[src/rtl/prim_timer_ctrl.sv]
// prim_timer_ctrl: one-shot/periodic timer controller driving an external down counter
// Ports: i_clk, i_rstn (synchronous, active-low); i_start/i_stop/i_periodic/i_period/i_presc
//   request and configure a run; i_irq_clr clears o_irq; i_count is the counter feedback;
//   o_cnt_load/o_cnt_load_data/o_cnt_en drive the counter; o_busy, o_expire, o_irq report status.
// Define PRIM_TIMER_PRESCALER_EN to build the tick prescaler; otherwise every RUN cycle ticks.
module prim_timer_ctrl #(
   parameter int WIDTH       = 32,
   parameter int PRESC_WIDTH = 8
) (
   input  logic                   i_clk,
   input  logic                   i_rstn,
   input  logic                   i_start,
   input  logic                   i_stop,
   input  logic                   i_periodic,
   input  logic [WIDTH-1:0]       i_period,
   input  logic [PRESC_WIDTH-1:0] i_presc,
   input  logic                   i_irq_clr,
   input  logic [WIDTH-1:0]       i_count,
   output logic                   o_cnt_load,
   output logic [WIDTH-1:0]       o_cnt_load_data,
   output logic                   o_cnt_en,
   output logic                   o_busy,
   output logic                   o_expire,
   output logic                   o_irq
);
   typedef enum logic [1:0] {IDLE, LOAD, RUN} state_t;
   state_t state, state_nxt;
   logic periodic_q;
   logic start_ok, latch, term, expire_set, reload, tick;
   assign start_ok = i_start && (i_period != '0);
   assign latch = start_ok && !i_stop;
   assign term = (state == RUN) && (i_count == '0);
   // a stop or a restart abandons the run, so a coincident terminal cycle does not expire
   assign expire_set = term && !i_stop && !start_ok;
   assign reload = expire_set && periodic_q;
`ifdef PRIM_TIMER_PRESCALER_EN
   logic [PRESC_WIDTH-1:0] presc_q, pcnt;
   assign tick = pcnt == presc_q;
   // held at zero outside RUN so LOAD always starts a fresh prescale interval
   always_ff @(posedge i_clk) begin
      if (!i_rstn) begin
         presc_q <= '0;
         pcnt <= '0;
      end else begin
         if (latch) presc_q <= i_presc;
         pcnt <= (state != RUN || reload || tick) ? '0 : pcnt + 1'b1;
      end
   end
`else
   logic unused_presc;
   assign unused_presc = ^i_presc;
   assign tick = 1'b1;
`endif
   always_ff @(posedge i_clk) begin
      if (!i_rstn) begin
         state <= IDLE;
         periodic_q <= 1'b0;
         o_cnt_load_data <= '0;
         o_expire <= 1'b0;
         o_irq <= 1'b0;
      end else begin
         state <= state_nxt;
         if (latch) begin
            periodic_q <= i_periodic;
            o_cnt_load_data <= i_period;
         end
         o_expire <= expire_set;
         // setting wins over clearing in both the terminal cycle and the pulse cycle
         o_irq <= expire_set || o_expire || (o_irq && !i_irq_clr);
      end
   end
   always_comb begin
      state_nxt = state;
      state_nxt = i_stop ? IDLE :
                  start_ok ? LOAD :
                  (state == LOAD) ? RUN :
                  (expire_set && !periodic_q) ? IDLE : state;
   end
   assign o_cnt_load = ((state == LOAD) && !i_stop) || reload;
   assign o_cnt_en = (state == RUN) && tick && (i_count != '0) && !o_cnt_load && !i_stop;
   assign o_busy = state != IDLE;
endmodule

[config.mk]
export PLATFORM = ihp-sg13g2
export DESIGN_NAME = prim_timer_ctrl
export DESIGN_NICKNAME = d
export VERILOG_FILES = /design/src/rtl/prim_timer_ctrl.sv
export SDC_FILE = /design/constraint.sdc
export NUM_CORES = 1
export LEC_CHECK = 0
export BUFFER_PORTS_ARGS = -buffer_cell sg13g2_buf_1
export CORE_MARGIN = 24
export CORE_UTILIZATION = 45
export DETAILED_ROUTE_END_ITERATION = 6
export HOLD_SLACK_MARGIN = 0.15
export PLACE_DENSITY_LB_ADDON = 0.08
export SYNTH_ARGS = -nofsm -noshare
export SYNTH_HDL_FRONTEND = slang
export SYNTH_SLANG_ARGS = --single-unit
[constraint.sdc]
create_clock -name i_clk -period 2.8 [get_ports i_clk]
set_input_delay 0.42 -clock i_clk [delete_from_list [all_inputs] [get_ports i_clk]]
set_output_delay 0.42 -clock i_clk [all_outputs]
set_load 0.01 [all_outputs]
==> results of run 1 <==
-- worst max path at each step --
stage,startpoint,endpoint,slack (ps),cells after the start
3_5_place_dp,i_period[14],o_cnt_load_data[27],700,9
5_1_grt,i_period[14],o_cnt_load,740,7
4_1_cts,i_period[14],o_cnt_load,810,7
2_1_floorplan,i_count[30],o_cnt_load,1200,5
3_3_place_gp,i_period[14],o_cnt_load_data[22],740,9
6_report,i_period[14],o_cnt_load,820,7
-- cell type report --
cell class / count / share of cell area, %
Multi-Input combinational cell: 142 / 28.5
Sequential cell: 37 / 41.0
Clock inverter: 3 / 0.369
Tie cell: 37 / 6.08
Inverter: 2 / 0.246
Timing Repair Buffer: 127 / 20.9
Clock buffer: 9 / 2.96
-- worst reg2reg max path, stage by stage, from the launching register on --
cell      delay (ps)
dfrbpq_1         200
nor2b_1          130
nor2b_1          160
nand3b_1         110
and4_1           120
-- per-stage QoR --
step                hold WS [ps]  std cells  setup WS, ps
finish                       287        357           821
global route                 303        357           736
CTS                          289        357           813
detailed placement           279        345           698
global placement             273        345           738
floorplan                    274        232          1200
-- layer usage --
layer / part of all wire, % / up-vias / global-route usage, %
Metal1: - / 1012 / -
Metal2: 51 / 762 / 14.9
Metal3: 49 / 6 / 11.6
Metal4: 0.059 / 2 / 0
Metal5: 0.024 / - / 0
-- synthesized netlist by cell type (all sizes together) --
cell type / number
a21oi: 3
and2: 1
and4: 1
buf: 14
dfrbpq: 37
inv: 2
nand2: 39
nand2b: 1
nand3: 34
nand3b: 1
nand4: 3
nor2: 2
nor2b: 4
nor4: 17
o21ai: 35
or2: 1
tiehi: 1
-- sequential cells by signal (all words and copies together), names as in the netlist --
| signal | cells |
|---|---|
| state | 2 |
| o_cnt_load_data | 32 |
| o_expire | 1 |
| o_irq | 1 |
| periodic_q | 1 |
-- power groups by stage --
stage / sequential (mW) / clock (mW) / combinational [mW]
final: 0.748 / 0.240 / 0.0912
after detailed placement: 0.756 / 0 / 0.0913
after global routing: 0.749 / 0.270 / 0.104
after CTS: 0.748 / 0.246 / 0.0917
after floorplan: 0.760 / 0 / 0.0383
after global placement: 0.756 / 0 / 0.0899
-- cell usage in the layout (no fill, tap or decap) --
master / count
or2_1: 1
and4_1: 1
buf_4: 9
inv_1: 5
nand2_1: 39
nor2b_1: 4
a21oi_1: 3
buf_1: 127
nor4_1: 17
nor2_1: 2
nand3_1: 34
nand4_1: 3
nand2b_1: 1
tiehi: 37
nand3b_1: 1
and2_1: 1
dfrbpq_1: 37
o21ai_1: 35
-- cells by family (layout without fill, tap and decap cells) --
group	after synthesis	count (layout)	synth area share, %
AND/OR/NAND/NOR	104	104	28.6
AO/OA/AOI/OAI	38	38	10.8
flip-flops	37	37	56.6
buffers and inverters	16	141	3.80
other	1	37	0.227
==> flow_summary_export.csv, run 1 <==
group,metric,value,unit
setup_path,required,2380,ps
clock_network,post-cts-setup-buffers,0,
power_and_ir_drop,powerDensity,244,nW/µm²
min_path,hold_depth,2,
power_and_ir_drop,p_int,898,µW
setup_path,path_delay_family,"simple AND/OR/NAND/NOR gates",
floorplanning,tap_cells,0,
min_path,hold_class,"flop to flop",
routing,drt-vias-per-instance,4.99,
routing,post-route-drc-count,0,
setup_path,reg2reg_slack,1970,ps
routing,wl_metal4,5,µm
floorplanning,die_h,132,µm
timing,fin_tns_setup,0,ps
global_route,grt_use_total,6.53,%
placement,gp_congestion,0.661,
routing,wirelength_metal2,4270,µm
power_and_ir_drop,p_leak,153,nW
timing,drv_fanout,0,
timing,slew_violations,0,
setup_path,cp_max_fo,4,
clock_network,tritoncts,"done",
power_and_ir_drop,pwr-share-clk,22.3,%
clock_network,hold_buffers,0,
timing,fmaxAchievable,505,MHz
routing,vias,1782,
power_and_ir_drop,vdd_ir_drop_max,6120,µV
floorplanning,core,6670,µm²
routing,drt_iter0_markers,65,
clock_network,clock_path_buffers,2,
setup_path,cp-start-kind,"input pin",
synth,avgSynthCellArea,16.3,µm²
power_and_ir_drop,finalPower,1.08,mW
cells_and_area,final_nets,434,
synth,synth_area,3200,µm²
timing,finalCritPeriodShare,70.7,%
floorplanning,rows,21,
clock_network,clk_latency,220,ps
cells_and_area,drive_gt1_share,2.52,%
timing,worst_pin_slew,353,ps
min_path,hp-start,"o_cnt_load_data[21]",
status,status,"completed",
synth,synth_seq_cells,37,
cells_and_area,design_area,4420,µm²
flow_run,drv_cap,0,
timing,min_period,1980,ps
setup_path,cp-end-kind,"output port",
clock_network,cts-buffers-inserted,9,
synth,yosysTopAreaCell,"dfrbpq_1",
setup_path,worst-path-buf-inv,2,
setup_path,crit_chain,"buf_1 > nor4_1 > nand4_1 > o21ai_1 > nand4_1 > a21oi_1 > buf_1",
floorplanning,fp.dieW,132,µm
timing,skew,2.96,ps
clock_network,cts-root-buf,"buf_4",
synth,synthCells,196,
floorplanning,die_area,17500,µm²
clock_network,ctsResizeCount,0,
cells_and_area,antennaDiodeCount,0,
cells_and_area,seq_area,1810,µm²
timing,setup_viol_count_final,0,
power_and_ir_drop,swShare,16.8,%
routing,wl_metal3,4170,µm
timing,maxSlewHeadroom,85.9,%
global_route,grt_max_degree,9,
setup_path,cp_slowest_stage_delay,240,ps
placement,postPlaceCellArea,4270,µm²
floorplanning,initial_utilization,48.0,%
synth,yosysUniqueCellTypes,18,
cells_and_area,multi_input_area,1260,µm²
power_and_ir_drop,power_switching,181,µW
placement,io_buffers,106,
global_route,grt_pass1_wl,12300,µm
setup_path,crit_arrival,1560,ps
global_route,antenna_found_initial,0,
setup_path,critPathKind,"input pin to output port",
synth,synth_top_area_share,56.6,%
cells_and_area,fillers,364,
floorplanning,ios,115,
clock_network,clock_sinks,37,
setup_path,crit_slowest_cell,"o21ai_1",
routing,postRouteWirelength,8450,µm
global_route,gr-total-overflow,0,
synth,yosysWarnings,1,
setup_path,r2r_cells,4,
routing,firstDrtPassIters,4,
setup_path,r2r_end,"state[1]",
clock_network,htreeDepth,3,
clock_network,cts.clk_slew.worst_paths,40,ps
placement,dpl.hpwl,7280,µm
routing,antenna_left,0,
power_and_ir_drop,combPwrFrac,8.5,%
routing,wl_per_cell,23.7,µm
setup_path,r2r_start,"state[1]",
synth,synthTopCellsByArea,"dfrbpq_1, o21ai_1, nand3_1",
global_route,grt_pass1_vias,1854,
cells_and_area,utilization,66.3,%
min_path,holdPathEnd,"o_cnt_load_data[21]",
synth,yosysSeqAreaShare,56.6,%
timing,rsz0062_at_grt,"false",
power_and_ir_drop,pwr-share-seq,69.3,%
timing,timing.final.hold_violations,0,
cells_and_area,syn_to_final_growth,38.1,%
Note: power is estimated with default switching activity, not from simulation.
==> inputs of run 2 (changes only) <==
- clock period: 2.8 -> 1.9 ns (I/O delays scaled with it)
==> run 2 against run 1 <==
  * Final cell count is 1.4% higher
  * Setup slack worse by 500 ps
  * Utilization rose by 0.57 points
  * Non-clock buffer count rose by 5
  * Sequential share of layout area decreased by 0.35 points
  * Clock-buffer cell count unchanged
  * Largest cell class unchanged
  * Die area is the same
  * Clock power increased by 45%
  * Register-to-register slack worse by 880 ps
  * Combinational power up 49%
==> flow_summary_export.csv, run 2 (synthesized netlist as in run 1, its figures left out) <==
group,metric,value,unit
global_route,grt_max_degree,9,
setup_path,r2r_cells,4,
setup_path,required,1620,ps
power_and_ir_drop,finalPower,1.59,mW
timing,finalCritPeriodShare,83.1,%
placement,dpl.hpwl,7360,µm
status,status,"completed",
min_path,hp-start,"i_period[20]",
clock_network,cts-root-buf,"buf_4",
timing,worst_pin_slew,222,ps
clock_network,clk_latency,220,ps
setup_path,critPathKind,"input pin to output port",
setup_path,crit_arrival,1290,ps
min_path,hold_class,"input pin to flop",
timing,fmaxAchievable,633,MHz
setup_path,reg2reg_slack,1090,ps
global_route,antenna_found_initial,0,
timing,setup_ws,321,ps
cells_and_area,largest_reg_flops,32,
timing,rsz0062_at_grt,"false",
cells_and_area,layout.cells.non_filler,362,
timing,skew,3.72,ps
floorplanning,core,6670,µm²
routing,post-route-drc-count,0,
timing,min_period,1580,ps
power_and_ir_drop,powerDensity,356,nW/µm²
routing,drt-vias-per-instance,5.05,
global_route,gr-total-overflow,0,
clock_network,cts-buffers-inserted,9,
global_route,grt_pass1_wl,12300,µm
timing,timing.final.hold_violations,0,
cells_and_area,syn_to_final_growth,39.3,%
floorplanning,initial_utilization,48.0,%
floorplanning,rows,21,
min_path,hold_depth,3,
cells_and_area,drive_gt1_share,2.76,%
clock_network,htreeDepth,3,
cells_and_area,largest-register,"o_cnt_load_data",
cells_and_area,final_common_cell,"buf_1",
clock_network,clock_path_buffers,2,
clock_network,post-cts-setup-buffers,0,
routing,firstDrtPassIters,4,
min_path,holdPathEnd,"o_cnt_load_data[20]",
placement,dp_slack,114,ps
clock_network,clock_sinks,37,
setup_path,r2r_start,"state[1]",
clock_network,ctsResizeCount,0,
setup_path,cp_slowest_stage_delay,230,ps
power_and_ir_drop,vdd_ir_drop_max,4790,µV
flow_run,drv_cap,0,
routing,drt_iter0_markers,90,
setup_path,crit_slowest_cell,"nor4_1",
setup_path,cp-end-kind,"output port",
timing,setup_viol_count_final,0,
setup_path,r2r_end,"o_irq",
clock_network,tritoncts,"done",
floorplanning,ios,115,
placement,io_buffers,106,
routing,antenna_left,0,
global_route,grt_pass1_vias,1894,
placement,dp.cells,350,
routing,vias,1829,
floorplanning,die_h,132,µm
timing,hold_ws,237,ps
power_and_ir_drop,p_leak,153,nW
floorplanning,tap_cells,0,
setup_path,cp_max_fo,2,
timing,maxSlewHeadroom,91.1,%
routing,wl_per_cell,23.1,µm
timing,slew_violations,0,
cells_and_area,reg.largest.list,"o_cnt_load_data (32), state (2)",
global_route,grt_use_total,6.50,%
floorplanning,fp.dieW,132,µm
clock_network,cts.clk_slew.worst_paths,40,ps
setup_path,crit_chain,"buf_1 > nor4_1 > nand4_1 > o21ai_1 > nand4_1 > a21oi_1 > buf_1",
routing,postRouteWirelength,8380,µm
timing,drv_fanout,0,
setup_path,cp-start-kind,"input pin",
placement,gp_congestion,0.664,
floorplanning,die_area,17500,µm²
cells_and_area,final_nets,439,
cells_and_area,layout_common_cells,"buf_1, nand2_1, dfrbpq_1, tiehi, o21ai_1",
timing,fin_tns_setup,0,ps
cells_and_area,antennaDiodeCount,0,
clock_network,hold_buffers,0,
-- run 2: changes by cell type in the layout (fill, tap and decap cells not counted) --
cell,before,now
buf_1,127,131
buf_2,0,1
-- run 2: stage by stage --
| step | utilization, % | area, µm² |
|---|---|---|
| 2_1_floorplan | - | 3460 |
| 3_3_place_gp | 64.7 | 4310 |
| 3_5_place_dp | 64.7 | 4310 |
| 4_1_cts | 66.9 | 4460 |
| 5_1_grt | 66.9 | 4460 |
| 6_report | 66.9 | 4460 |
-- run 2: layout make-up --
cell class	instances	area (µm²)
multi-input cells	142	1260
flip-flops and latches	37	1810
clock inverters	3	16.3
clock buffers	9	131
fillers	362	2210
tie cells	37	269
repair buffers	132	960
inverters	2	10.9
-- run 2: per-layer routing --
metal   wire length, µm  GRT usage, %  vias up  part of all wire (%)
Metal5                0             0        -                     0
Metal4               97             0        0                   1.2
Metal3             4190          11.5       27                    50
Metal2             4090          14.8      778                    49
Metal1                -             -     1024                     -
-- run 2: critical path, delay by kind of cell --
| family | cells | cell delay (ps) |
|---|---|---|
| buf+inv | 2 | 180 |
| simple gates | 3 | 570 |
| compound gates | 2 | 260 |
-- run 2: worst max path at each step --
stage                       from                  to  slack [ps]  cells after the start
floorplan            i_count[30]          o_cnt_load         570                      5
global placement    i_period[14]  o_cnt_load_data[3]         140                      8
detailed placement  i_period[14]  o_cnt_load_data[3]         110                      8
CTS                 i_period[14]          o_cnt_load         290                      7
global route        i_period[14]          o_cnt_load         170                      7
finish              i_period[14]          o_cnt_load         320                      7
-- run 2: power by group --
group	internal [mW]	switching, mW
logic	0.0540	0.0818
registers	1.09	0.00994
clock network	0.178	0.171
==> inputs of run 3 (changes only) <==
- clock period: 1.9 -> 1.6 ns (I/O delays scaled with it)
==> run 3 against run 2 <==
  * Via count fell by 2.3%
  * Sequential share of layout area shrank 0.64 points
  * Non-clock buffer count is 1 higher
  * First-iteration DRC count fell by 37%
  * Final cell count rose by 0.28%
  * Utilization rose by 1.1 points
==> flow_summary_export.csv, run 3 (synthesized netlist as in run 1, its figures left out) <==
group,metric,value,unit
cells_and_area,antennaDiodeCount,0,
routing,post-route-drc-count,0,
power_and_ir_drop,p_int,1.58,mW
cells_and_area,final_nets,440,
cells_and_area,largest_reg_flops,32,
min_path,hold_class,"input pin to flop",
setup_path,cp_slowest_stage_delay,220,ps
timing,skew,2.57,ps
power_and_ir_drop,p_leak,149,nW
timing,maxSlewHeadroom,91.6,%
routing,top_layer_used,"Metal4",
timing,timing.final.hold_violations,0,
global_route,gr-total-overflow,0,
setup_path,crit_chain,"buf_1 > nor4_1 > nand4_1 > buf_2 > o21ai_1 > nand4_1 > a21oi_1 > buf_1",
routing,vias,1787,
cells_and_area,drive_gt1_share,4.96,%
cells_and_area,utilization,67.9,%
cells_and_area,syn_to_final_growth,41.5,%
clock_network,clock_sinks,37,
global_route,grt_pass1_wl,12400,µm
floorplanning,core,6670,µm²
power_and_ir_drop,finalPower,1.90,mW
clock_network,tritoncts,"done",
timing,slew_violations,0,
floorplanning,initial_utilization,48.0,%
global_route,grt_pass1_vias,1862,
cells_and_area,layout.cells.non_filler,363,
setup_path,critPathKind,"input pin to output port",
power_and_ir_drop,combPwrFrac,8.9,%
routing,drt-vias-per-instance,4.92,
placement,postPlaceCellArea,4370,µm²
cells_and_area,layout_common_cells,"buf_1, nand2_1, dfrbpq_1, tiehi, o21ai_1",
clock_network,cts-root-buf,"buf_4",
setup_path,path_delay_family,"simple AND/OR/NAND/NOR gates",
clock_network,hold_buffers,0,
setup_path,cp-end-kind,"output port",
floorplanning,die_h,132,µm
placement,dpl.hpwl,7370,µm
routing,postRouteWirelength,8420,µm
power_and_ir_drop,pwr-share-seq,68.8,%
routing,wl_metal4,17,µm
timing,fin_tns_setup,0,ps
cells_and_area,reg.largest.list,"o_cnt_load_data (32), state (2)",
floorplanning,die_area,17500,µm²
timing,setup_ws,114,ps
timing,hold_ws,188,ps
timing,fmaxAchievable,673,MHz
global_route,grt_use_total,6.58,%
setup_path,worst-path-buf-inv,3,
placement,io_buffers,106,
flow_run,drv_cap,0,
floorplanning,fp.dieW,132,µm
routing,antenna_left,0,
setup_path,cp-start-kind,"input pin",
timing,min_period,1490,ps
clock_network,clk_latency,230,ps
placement,dp.cells,350,
timing,worst_pin_slew,210,ps
timing,drv_fanout,0,
timing,finalCritPeriodShare,92.9,%
timing,rsz0062_at_grt,"false",
floorplanning,ios,115,
cells_and_area,final_common_cell,"buf_1",
placement,dp_slack,35.2,ps
cells_and_area,design_area,4530,µm²
global_route,antenna_found_initial,0,
power_and_ir_drop,power_switching,323,µW
cells_and_area,largest-register,"o_cnt_load_data",
timing,setup_viol_count_final,0,
power_and_ir_drop,vdd_ir_drop_max,4350,µV
status,status,"completed",
setup_path,required,1360,ps
routing,firstDrtPassIters,4,
routing,wirelength_metal2,4190,µm
clock_network,cts.clk_slew.worst_paths,40,ps
clock_network,clock_path_buffers,2,
routing,wl_per_cell,23.2,µm
setup_path,crit_arrival,1250,ps
floorplanning,rows,21,
global_route,grt_max_degree,9,
power_and_ir_drop,pwr-share-clk,22.4,%
floorplanning,tap_cells,0,
setup_path,crit_slowest_cell,"nor4_1",
clock_network,htreeDepth,3,
routing,wl_metal3,4220,µm
power_and_ir_drop,powerDensity,420,nW/µm²
placement,gp_congestion,0.663,
clock_network,cts-buffers-inserted,9,
routing,drt_iter0_markers,57,
setup_path,cp_max_fo,2,
power_and_ir_drop,swShare,17.0,%
run 3: changes by cell type in the layout (fill, tap and decap cells not counted):
| cell | previous run | this run |
|---|---|---|
| buf_1 | 131 | 124 |
| buf_2 | 1 | 5 |
| buf_8 | 0 | 3 |
| buf_4 | 9 | 10 |
run 3: path summary, 6_finish.rpt:
path | slack, ps | startpoint | cells after the start | endpoint
setup / recovery | 110 | i_period[14] | 8 | o_cnt_load
hold / removal | 190 | i_period[11] | 3 | o_cnt_load_data[11]
setup reg to reg | 780 | state[1] | 4 | state[1]
hold reg to reg | 290 | o_cnt_load_data[17] | 2 | o_cnt_load_data[17]
run 3: final cells by class:
cell class,count,area (µm²)
fillers,356,2140
flip-flops and latches,37,1810
multi-input cells,142,1260
repair buffers,133,1030
tie cells,37,269
clock buffers,9,131
clock inverters,3,16.3
inverters,2,10.9
run 3: repair_timing:
item / in CTS / in global routing
hold endpoints to repair: 0 / 0
setup endpoints to repair: 0 / 1
resized for setup: 0 / 0
setup buffers: 0 / 1
run 3: per-layer routing:
layer / global-route usage (%) / up-vias
Metal1: - / 1025
Metal4: 0 / 0
Metal5: 0 / -
Metal3: 11.7 / 6
Metal2: 14.9 / 756
run 3: power by group through the flow:
| stage | clock [mW] | combinational, mW | sequential, mW |
|---|---|---|---|
| finish | 0.426 | 0.169 | 1.31 |
| floorplan | 0 | 0.0670 | 1.33 |
| detailed placement | 0 | 0.169 | 1.32 |
| CTS | 0.434 | 0.171 | 1.31 |
| global route | 0.472 | 0.191 | 1.31 |
| global placement | 0 | 0.167 | 1.32 |
run 3: worst reg2reg max path: cells and delay by family, from the launching register on:
| kind | cells | stage delay (ps) |
|---|---|---|
| AND/OR/NAND/NOR | 4 | 520 |
| flip-flops | 1 | 200 |
